File: src/rtl/adder_bitserial_ctrl_if.sv
// Operand/result handshake bundle for the bit-serial add/subtract sequencer.
// master: requester + consumer side; slave: the sequencer itself.
interface adder_bitserial_ctrl_if #(
  parameter int unsigned WIDTH = 32,
  parameter int unsigned CNT_W = (WIDTH > 1) ? $clog2(WIDTH) : 1
);

  logic             in_valid;
  logic             in_ready;
  logic             op_sub;
  logic [WIDTH-1:0] A;
  logic [WIDTH-1:0] B;
  logic             out_valid;
  logic             out_ready;
  logic [WIDTH-1:0] Sum;
  logic             Cout;
  logic             Ovf;
  logic             busy;
  logic [CNT_W-1:0] bit_idx;

  modport master (
    output in_valid, op_sub, A, B, out_ready,
    input  in_ready, out_valid, Sum, Cout, Ovf, busy, bit_idx
  );

  modport slave (
    input  in_valid, op_sub, A, B, out_ready,
    output in_ready, out_valid, Sum, Cout, Ovf, busy, bit_idx
  );

endinterface

File: src/rtl/adder_bitserial_ctrl.sv
// Bit-serial add/subtract sequencer: one full-adder cell evaluated WIDTH times,
// LSB first, with the carry held in a flop and the result built in a shift register.
module adder_bitserial_ctrl #(
  parameter int unsigned WIDTH = 32
) (
  input logic                  clk,
  input logic                  rst,
  adder_bitserial_ctrl_if.slave bus
);

  localparam int unsigned CNT_W = (WIDTH > 1) ? $clog2(WIDTH) : 1;
  localparam logic [CNT_W-1:0] LastCnt = CNT_W'(WIDTH - 1);

  localparam logic [1:0] StIdle = 2'd0;
  localparam logic [1:0] StRun  = 2'd1;
  localparam logic [1:0] StDone = 2'd2;

  logic [1:0]       state_q, state_d;
  logic [WIDTH-1:0] opa_q, opa_d;
  logic [WIDTH-1:0] opb_q, opb_d;
  logic [WIDTH-1:0] sum_q, sum_d;
  logic [CNT_W-1:0] cnt_q, cnt_d;
  logic             carry_q, carry_d;
  logic             cout_q, cout_d;
  logic             ovf_q, ovf_d;

  logic cell_a, cell_b, cell_sum, cell_cout;

  // Full-adder cell fed from the operand LSBs and the stored carry.
  always_comb begin
    cell_a    = opa_q[0];
    cell_b    = opb_q[0];
    cell_sum  = cell_a ^ cell_b ^ carry_q;
    cell_cout = (cell_a & cell_b) | (carry_q & (cell_a ^ cell_b));
  end

  // Sequencer next-state: accept in IDLE, one bit per cycle in RUN, hold in DONE.
  always_comb begin
    state_d = state_q;
    opa_d   = opa_q;
    opb_d   = opb_q;
    sum_d   = sum_q;
    cnt_d   = cnt_q;
    carry_d = carry_q;
    cout_d  = cout_q;
    ovf_d   = ovf_q;

    case (state_q)
      StIdle: begin
        if (bus.in_valid) begin
          opa_d   = bus.A;
          // Subtract as A + ~B + 1: the +1 enters through the initial carry.
          opb_d   = bus.op_sub ? ~bus.B : bus.B;
          carry_d = bus.op_sub;
          cnt_d   = '0;
          sum_d   = '0;
          state_d = StRun;
        end
      end

      StRun: begin
        sum_d            = sum_q >> 1;
        sum_d[WIDTH-1]   = cell_sum;
        opa_d            = opa_q >> 1;
        opb_d            = opb_q >> 1;
        carry_d          = cell_cout;
        cnt_d            = cnt_q + CNT_W'(1);
        if (cnt_q == LastCnt) begin
          state_d = StDone;
          cout_d  = cell_cout;
          // carry_q here is the carry into the MSB.
          ovf_d   = carry_q ^ cell_cout;
        end
      end

      StDone: begin
        if (bus.out_ready) begin
          state_d = StIdle;
        end
      end

      default: begin
        state_d = StIdle;
      end
    endcase
  end

  // State registers with synchronous reset; reset also discards any pending result.
  always_ff @(posedge clk) begin
    if (rst) begin
      state_q <= StIdle;
      opa_q   <= '0;
      opb_q   <= '0;
      sum_q   <= '0;
      cnt_q   <= '0;
      carry_q <= 1'b0;
      cout_q  <= 1'b0;
      ovf_q   <= 1'b0;
    end else begin
      state_q <= state_d;
      opa_q   <= opa_d;
      opb_q   <= opb_d;
      sum_q   <= sum_d;
      cnt_q   <= cnt_d;
      carry_q <= carry_d;
      cout_q  <= cout_d;
      ovf_q   <= ovf_d;
    end
  end

  // Handshake and status outputs decoded from the current state.
  always_comb begin
    bus.in_ready  = (state_q == StIdle);
    bus.out_valid = (state_q == StDone);
    bus.busy      = (state_q != StIdle);
    bus.bit_idx   = (state_q == StRun) ? cnt_q : '0;
    bus.Sum       = sum_q;
    bus.Cout      = cout_q;
    bus.Ovf       = ovf_q;
  end

endmodule

File: src/flat_wrapper.sv
// flat-port wrapper written by rule: the top's interface ports become plain ports
module adder_bitserial_ctrl_flat 
#(
  parameter int unsigned WIDTH = 32
)
  (clk, rst, bus_in_valid, bus_op_sub, bus_A, bus_B, bus_out_ready, bus_in_ready, bus_out_valid, bus_Sum, bus_Cout, bus_Ovf, bus_busy, bus_bit_idx);
  adder_bitserial_ctrl_if #(.WIDTH(WIDTH)) bus_i ();
  input logic clk;
  input logic rst;
  input wire logic [$bits(bus_i.in_valid)-1:0] bus_in_valid;
  input wire logic [$bits(bus_i.op_sub)-1:0] bus_op_sub;
  input wire logic [$bits(bus_i.A)-1:0] bus_A;
  input wire logic [$bits(bus_i.B)-1:0] bus_B;
  input wire logic [$bits(bus_i.out_ready)-1:0] bus_out_ready;
  output wire logic [$bits(bus_i.in_ready)-1:0] bus_in_ready;
  output wire logic [$bits(bus_i.out_valid)-1:0] bus_out_valid;
  output wire logic [$bits(bus_i.Sum)-1:0] bus_Sum;
  output wire logic [$bits(bus_i.Cout)-1:0] bus_Cout;
  output wire logic [$bits(bus_i.Ovf)-1:0] bus_Ovf;
  output wire logic [$bits(bus_i.busy)-1:0] bus_busy;
  output wire logic [$bits(bus_i.bit_idx)-1:0] bus_bit_idx;
  assign bus_i.in_valid = bus_in_valid;
  assign bus_i.op_sub = bus_op_sub;
  assign bus_i.A = bus_A;
  assign bus_i.B = bus_B;
  assign bus_i.out_ready = bus_out_ready;
  assign bus_in_ready = bus_i.in_ready;
  assign bus_out_valid = bus_i.out_valid;
  assign bus_Sum = bus_i.Sum;
  assign bus_Cout = bus_i.Cout;
  assign bus_Ovf = bus_i.Ovf;
  assign bus_busy = bus_i.busy;
  assign bus_bit_idx = bus_i.bit_idx;
  adder_bitserial_ctrl #(.WIDTH(WIDTH)) u_core (.clk(clk), .rst(rst), .bus(bus_i));
endmodule
File: config.mk
export PLATFORM = ihp-sg13g2
export DESIGN_NAME = adder_bitserial_ctrl_flat
export DESIGN_NICKNAME = d
export VERILOG_FILES = /design/src/rtl/adder_bitserial_ctrl_if.sv /design/src/rtl/adder_bitserial_ctrl.sv /design/src/flat_wrapper.sv
export SDC_FILE = /design/constraint.sdc
export NUM_CORES = 1
export LEC_CHECK = 0
export BUFFER_PORTS_ARGS = -buffer_cell sg13g2_buf_2
export CORE_UTILIZATION = 38
export DETAILED_ROUTE_END_ITERATION = 7
export PLACE_DENSITY = 0.61
export SETUP_SLACK_MARGIN = 0.05
export SLEW_MARGIN = 20
export SYNTH_ARGS = -nofsm -noshare
export SYNTH_HDL_FRONTEND = slang
export SYNTH_SLANG_ARGS = --single-unit
File: constraint.sdc
create_clock -name clk -period 3.1 [get_ports clk]
set_clock_uncertainty 0.1 [all_clocks]
set_input_delay 0 -clock clk [delete_from_list [all_inputs] [get_ports clk]]
set_output_delay 0 -clock clk [all_outputs]
set_load 0.05 [all_outputs]
==> out/metrics.cfg, run 1 <==
[power]
max_vdd_drop_uv=3310
ratio_of_total_power_to_cell_area_nw_per_um2=258.7
leakage_uw=0.8522

[setup_path]
rr_endpoint=u_core.opb_q[29]
timing.critical_path.to_type=register
timing.critical_path.fanout_max=1
worstSetupStartpointType=primary input
required_ns=3.19
timing.reg2reg.worst_path_depth=6
r2r_start=u_core.state_q[0]
worst-r2r-setup-slack_ns=1.33
data_arrival_time_of_the_critical_path_ns=1.85
worstSetupPathType=primary input to register

[sta]
max_slew.worst_pin.slew_ns=0.2462
final-max-slew-violation-count=0
slew-limit-headroom=0.9018
grt_setup_unrepaired=false
timing.final.hold_violations=0
fin_crit_sh=0.5707
setup_tns_final_ns=0
holdWs_ns=0.06662
final_period_minus_worst_setup_slack_ns=1.769
maxClockFrequency_mhz=565.2
drv_fanout=1
setup_viol=0

[layout]
area_delta_synth_final_pct=34.69
multi_input_area_sq_um=3823
fillers=1426
final_cell_mix=sg13g2_buf_2, sg13g2_nor2_1, sg13g2_dfrbpq_1, sg13g2_tiehi, sg13g2_dlygate4sd3_1
fin_nets=932
most_common_cell_after_layout_fill_and_taps_aside=sg13g2_buf_2
stdcell_area_sq_um=13330
sequential_cell_area_sq_um=5193
n_antenna_cell=0
drive_above_1_share=0.1534

[synthesis]
synth-seq-cells=106
synth_top_area_share=0.5249
netlist_area_sq_um=9896
synthDominantAreaCellType=sg13g2_dfrbpq_1
post_synth_inst_count=542
synthesis.area_per_instance_sq_um=18.26
synthTopCellsByArea=sg13g2_dfrbpq_1, sg13g2_nor2_1, sg13g2_a22oi_1, sg13g2_mux2_1, sg13g2_xor2_1
synth_cell_type_count=32
yosysWarnings=1
yosysSeqAreaShare=0.5249

[floorplan]
die_area_sq_um=38560
io_pins=111
core-area_sq_um=25530
placementRows=42
initial_core_util=0.3876
die_outline_width_microns=196.4
fp.dieH_microns=196.4
inserted_tap_cell_count=0

[min_path]
launch_point_of_the_worst_hold_path=bus_op_sub
worstHoldEndpoint=u_core.carry_q
hold_depth=4
holdCritPathClass=primary input to register

[cts]
h-tree-depth=4
clkLatencyLatePin_ns=0.30
cts_num_sinks=106
cts_tree=built
root_buffer_selected_by_cts=sg13g2_buf_8
clk_pin_slew_ns=0.03
cts-resized-gates=0
cts_inserted_buffers=17
clk_path_buf_depth=2

[place]
detailed_place.area_sq_um=11240
place_congestion=0.5060
portBuffers=110
post-dp-hpwl_mm=14.54

[routing]
detail_route.vias_per_cell=5.279
drcViolationCount=0
drt-initial-drc-count=280
antenna_violating_nets_left=0
via_count=4577
detailedRoute.firstPassIterationCount=4
totalWireLength_mm=19.14
wire_length_per_cell_microns=22.08

[global_route]
grt_antenna_before_repair=0
grt_first_pass_wirelength_mm=30.53
gr_overflow_total=0
largest_net_degree_at_the_start_of_global_routing=17
grtUsageTotal=0.06753
first_global_vias=4782

[run_status]
status=finished with violations
failing_checks=max-fanout violations

[job]
drv.max_cap_violation_count=0

worst max path at each step:
stage                                  from            endpoint  slack, ns  cells after the start
final                             bus_B[29]    u_core.opb_q[29]       1.33                      8
after global routing      u_core.state_q[0]    u_core.opb_q[29]       1.27                      6
after CTS                 u_core.state_q[0]    u_core.opb_q[29]       1.40                      6
after detailed placement  u_core.state_q[1]  u_core.bus.Sum[21]       1.50                      8
after global placement    u_core.state_q[1]  u_core.bus.Sum[21]       1.60                      8
after floorplan           u_core.state_q[1]     u_core.cnt_q[3]       1.93                      5
synth_stat cells:
cell type / instances
sg13g2_a221oi_1: 1
sg13g2_xor2_1: 31
sg13g2_buf_4: 7
sg13g2_nor4_1: 2
sg13g2_or2_1: 2
sg13g2_o21ai_1: 32
sg13g2_and2_1: 7
sg13g2_dfrbpq_1: 106
sg13g2_nand4_1: 2
sg13g2_nor2b_2: 1
sg13g2_buf_16: 3
sg13g2_a22oi_1: 67
sg13g2_tiehi: 1
sg13g2_buf_8: 17
sg13g2_nor3_2: 1
sg13g2_nor2_2: 1
sg13g2_nand2_1: 36
sg13g2_xnor2_1: 3
sg13g2_nand3b_1: 2
sg13g2_nand2b_1: 3
sg13g2_inv_1: 4
sg13g2_mux2_1: 32
sg13g2_a21oi_2: 2
sg13g2_nor2_1: 108
sg13g2_and4_1: 1
sg13g2_nor2b_1: 3
sg13g2_and3_1: 2
sg13g2_buf_2: 13
sg13g2_a21oi_1: 6
sg13g2_buf_1: 13
sg13g2_nor3_1: 32
sg13g2_or2_2: 1
power breakdown:
group | total [uW] | switching (uW) | internal, uW
clock | 1170 | 392 | 778
combinational | 320 | 152 | 169
sequential | 1960 | 24.0 | 1930
registers in the layout, indices dropped and copies added, names as in the netlist:
signal and cells:
u_core.bus.Cout 1, u_core.carry_q 1, u_core.state_q 2, u_core.opa_q 32, u_core.bus.Ovf 1, u_core.bus.Sum 32
u_core.cnt_q 5, u_core.opb_q 32
cell type report:
cell class                 instances  area share
clock buffer                      17     0.05622
clock inverter                     6    0.002450
inverter                           4    0.001634
multi-input combinational        378      0.2868
sequential                       106      0.3896
tie                              106     0.05772
timing repair buffer             250      0.2056
per-stage QoR:
step / instances / utilization / worst slack, ns / power (uW)
global placement: 764 / 0.4403 / 1.601 / 2217
global route: 867 / 0.5221 / 1.271 / 3565
finish: 867 / 0.5221 / 1.331 / 3448
detailed placement: 764 / 0.4403 / 1.496 / 2224
floorplan: 647 / - / 1.934 / 2179
CTS: 867 / 0.5221 / 1.405 / 3476
critical path, stage by stage:
cell                  delay, ns
sg13g2_dlygate4sd3_1       0.34
sg13g2_buf_2               0.08
sg13g2_xor2_1              0.09
sg13g2_dlygate4sd3_1       0.38
sg13g2_a22oi_1             0.05
sg13g2_dlygate4sd3_1       0.41
sg13g2_o21ai_1             0.11
sg13g2_dlygate4sd3_1       0.40
layer usage:
layer   GRT usage  wire (microns)  vias to the layer above
Metal1          -               -                     2487
Metal2     0.1765           10680                     2014
Metal3     0.1013            8114                       76
Metal4  0.0008065             350                        0
Metal5          0               0                        -
logic make-up after synthesis:
group | Yosys count | share of synthesized area
other cells | 1 | 0.0007336
mux | 32 | 0.05869
compound gates | 108 | 0.1127
xor+xnor | 34 | 0.04988
simple gates | 204 | 0.1649
flops | 106 | 0.5249
buf+inv | 57 | 0.08821
what timing repair did:
item                                   4_1_cts  5_1_grt
hold buffers                                80        0
endpoints found under the hold margin       68        0
setup buffers                                0        0
Note: power is estimated with default switching activity, not from simulation.
==> inputs of run 2 (changes only) <==
- PLACE_DENSITY: 0.61 -> 0.63
- clock period: 3.1 -> 1.5 ns (I/O delays scaled with it)
==> run 2 against run 1 <==
  * The run still ends with max-fanout violations unresolved
  * Non-clock buffer count down 1
  * Sequential power up 110%
  * Clock power up 110%
==> out/metrics.cfg, run 2 (same netlist as run 1, synthesis figures left out) <==
[cts]
root_buffer_selected_by_cts=sg13g2_buf_8
h-tree-depth=4  ; unchanged
clk_path_buf_depth=2  ; unchanged
cts_tree=built
clkLatencyLatePin_ns=0.30  ; about the same
cts_num_sinks=106  ; unchanged
cts_inserted_buffers=17  ; unchanged
clk_pin_slew_ns=0.03  ; about the same

[sta]
maxClockFrequency_mhz=765.7
fin_crit_sh=0.8707
setup_viol=0  ; unchanged
final_period_minus_worst_setup_slack_ns=1.306
drv_fanout=1  ; unchanged
max_slew.worst_pin.slew_ns=0.2465  ; +0.0002921 ns
timing.final.hold_violations=0  ; unchanged
setup_tns_final_ns=0  ; unchanged
final-max-slew-violation-count=0  ; unchanged
grt_setup_unrepaired=false
slew-limit-headroom=0.9017  ; about the same

[layout]
drive_above_1_share=0.1663  ; +0.01288
multi_input_area_sq_um=3823  ; unchanged
sequential_cell_area_sq_um=5193  ; unchanged
area_delta_synth_final_pct=34.63  ; about the same
most_common_cell_after_layout_fill_and_taps_aside=sg13g2_buf_2
fillers=1408  ; -1.3%
final_cell_mix=sg13g2_buf_2, sg13g2_nor2_1, sg13g2_dfrbpq_1, sg13g2_tiehi, sg13g2_dlygate4sd3_1
fin_nets=931  ; -0.11%
n_antenna_cell=0  ; unchanged

[global_route]
largest_net_degree_at_the_start_of_global_routing=17  ; unchanged
grt_antenna_before_repair=0  ; unchanged
first_global_vias=4781  ; -0.021%
gr_overflow_total=0  ; unchanged
grt_first_pass_wirelength_mm=30.75  ; +0.73%
grtUsageTotal=0.06826  ; +0.0007307

[power]
p_comb_frac=0.094  ; about the same
power.internal_uw=5953  ; +110%
max_vdd_drop_uv=12310  ; +270%
sequentialPowerShare=0.566  ; -0.002
power_frac_clock=0.340  ; about the same
ratio_of_total_power_to_cell_area_nw_per_um2=536.5  ; +110%
leakage_uw=0.8580  ; +0.69%
power.net_switching_uw=1193  ; +110%
switching_share=0.1670  ; +0.002435
total_power_uw=7147  ; +110%

[setup_path]
timing.critical_path.to_type=output port
worstSetupPathType=register to output port
cp_cell_sequence=nor2b_2 -> buf_1 -> buf_2 -> and2_1 -> buf_2
worstSetupStartpointType=register
critical_path.top_delay_family=buffers and inverters
worstSetupPathDepth=5  ; -3
critPathBufInv=3  ; -2
timing.critical_path.fanout_max=7  ; +6
most_used_cell_cp=sg13g2_buf_2
timing.reg2reg.worst_path_depth=7  ; +1
required_ns=1.40  ; -1.79 ns
data_arrival_time_of_the_critical_path_ns=1.21  ; -0.64 ns
timing.critical_path.slowest_cell_delay_ns=0.20  ; -0.21 ns
timing.critical_path.slowest_stage_cell=sg13g2_dfrbpq_1
worst-r2r-setup-slack_ns=0.20  ; -1.13 ns

[floorplan]
initial_core_util=0.3876  ; unchanged
core-area_sq_um=25530  ; unchanged
die_outline_width_microns=196.4  ; unchanged
die_area_sq_um=38560  ; unchanged
placementRows=42  ; unchanged
inserted_tap_cell_count=0  ; unchanged
io_pins=111  ; unchanged
fp.dieH_microns=196.4  ; unchanged

[routing]
wire_length_per_cell_microns=22.35  ; +1.2%
drcViolationCount=0  ; unchanged
via_count=4670  ; +2.0%
drt-initial-drc-count=181  ; -35%
detailedRoute.firstPassIterationCount=4  ; unchanged
antenna_violating_nets_left=0  ; unchanged
totalWireLength_mm=19.35  ; +1.1%
detail_route.vias_per_cell=5.393  ; +2.1%

[place]
post-dp-hpwl_mm=14.33  ; -1.4%
place_congestion=0.5015  ; -0.89%
portBuffers=110  ; unchanged

[min_path]
hold_depth=4  ; unchanged
holdCritPathClass=primary input to register

[job]
drv.max_cap_violation_count=0  ; unchanged

[run_status]
failing_checks=max-fanout violations
status=finished with violations

## run 2: cell types whose count changed in the layout (fill, tap and decap cells not counted), sizes merged
cell / delta
dlygate4sd3: -8
buf: +7
## run 2: power by group through the flow
stage                     registers (uW)  logic, uW  clock network [uW]
after global placement              4080        523                   0
after global routing                4060        736                2600
after CTS                           4050        660                2500
after floorplan                     4070        438                   0
after detailed placement            4080        532                   0
final                               4050        669                2430
## run 2: final cells by class
cell class	instances	area share
flip-flops and latches	106	0.3898
inverters	4	0.001634
clock buffers	17	0.05624
clock inverters	6	0.002451
multi-input cells	378	0.2869
tie cells	106	0.05774
repair buffers	249	0.2052
## run 2: routing by layer
| metal | global-route usage | routed length [microns] | part of all wire |
|---|---|---|---|
| Metal2 | 0.1775 | 10830 | 0.56 |
| Metal3 | 0.1027 | 8091 | 0.42 |
| Metal4 | 0.001382 | 431 | 0.022 |
| Metal5 | 0 | 0 | 0 |
## run 2: per-stage QoR
| stage | cells | hold WS [ns] | worst slack (ns) | instance area, sq um | util |
|---|---|---|---|---|---|
| 6_report | 866 | 0.03408 | 0.1939 | 13320 | 0.5219 |
| 2_1_floorplan | 647 | 0.01432 | 0.3340 | 10660 | - |
| 4_1_cts | 866 | 0.01021 | 0.1053 | 13320 | 0.5217 |
| 3_3_place_gp | 770 | 0.09139 | 0.2138 | 11350 | 0.4447 |
| 3_5_place_dp | 770 | 0.09342 | 0.1820 | 11350 | 0.4447 |
| 5_1_grt | 866 | 0.03938 | 0.06920 | 13320 | 0.5219 |
## run 2: repair_timing
action | 4_1_cts | 5_1_grt
gates cloned | 0 | 0
pin swaps | 0 | 0
endpoints found under the setup margin | 4 | 11
setup buffers | 1 | 0
hold buffers | 72 | 0
endpoints found under the hold margin | 83 | 0
gates resized for setup | 0 | 2
## run 2: worst paths after layout
kind,startpoint,endpoint
setup / recovery,u_core.state_q[0],bus_bit_idx[2]
setup reg to reg,u_core.state_q[0],u_core.opb_q[23]
hold reg to reg,u_core.opb_q[7],u_core.opb_q[7]
hold / removal,bus_op_sub,u_core.carry_q
## run 2: worst reg2reg max path, stage delays in order (launching register included)
cell	delay, ns
sg13g2_dfrbpq_1	0.19
sg13g2_buf_1	0.13
sg13g2_buf_2	0.14
sg13g2_nor2b_1	0.10
sg13g2_buf_1	0.16
sg13g2_buf_1	0.15
sg13g2_a22oi_1	0.08
sg13g2_o21ai_1	0.11
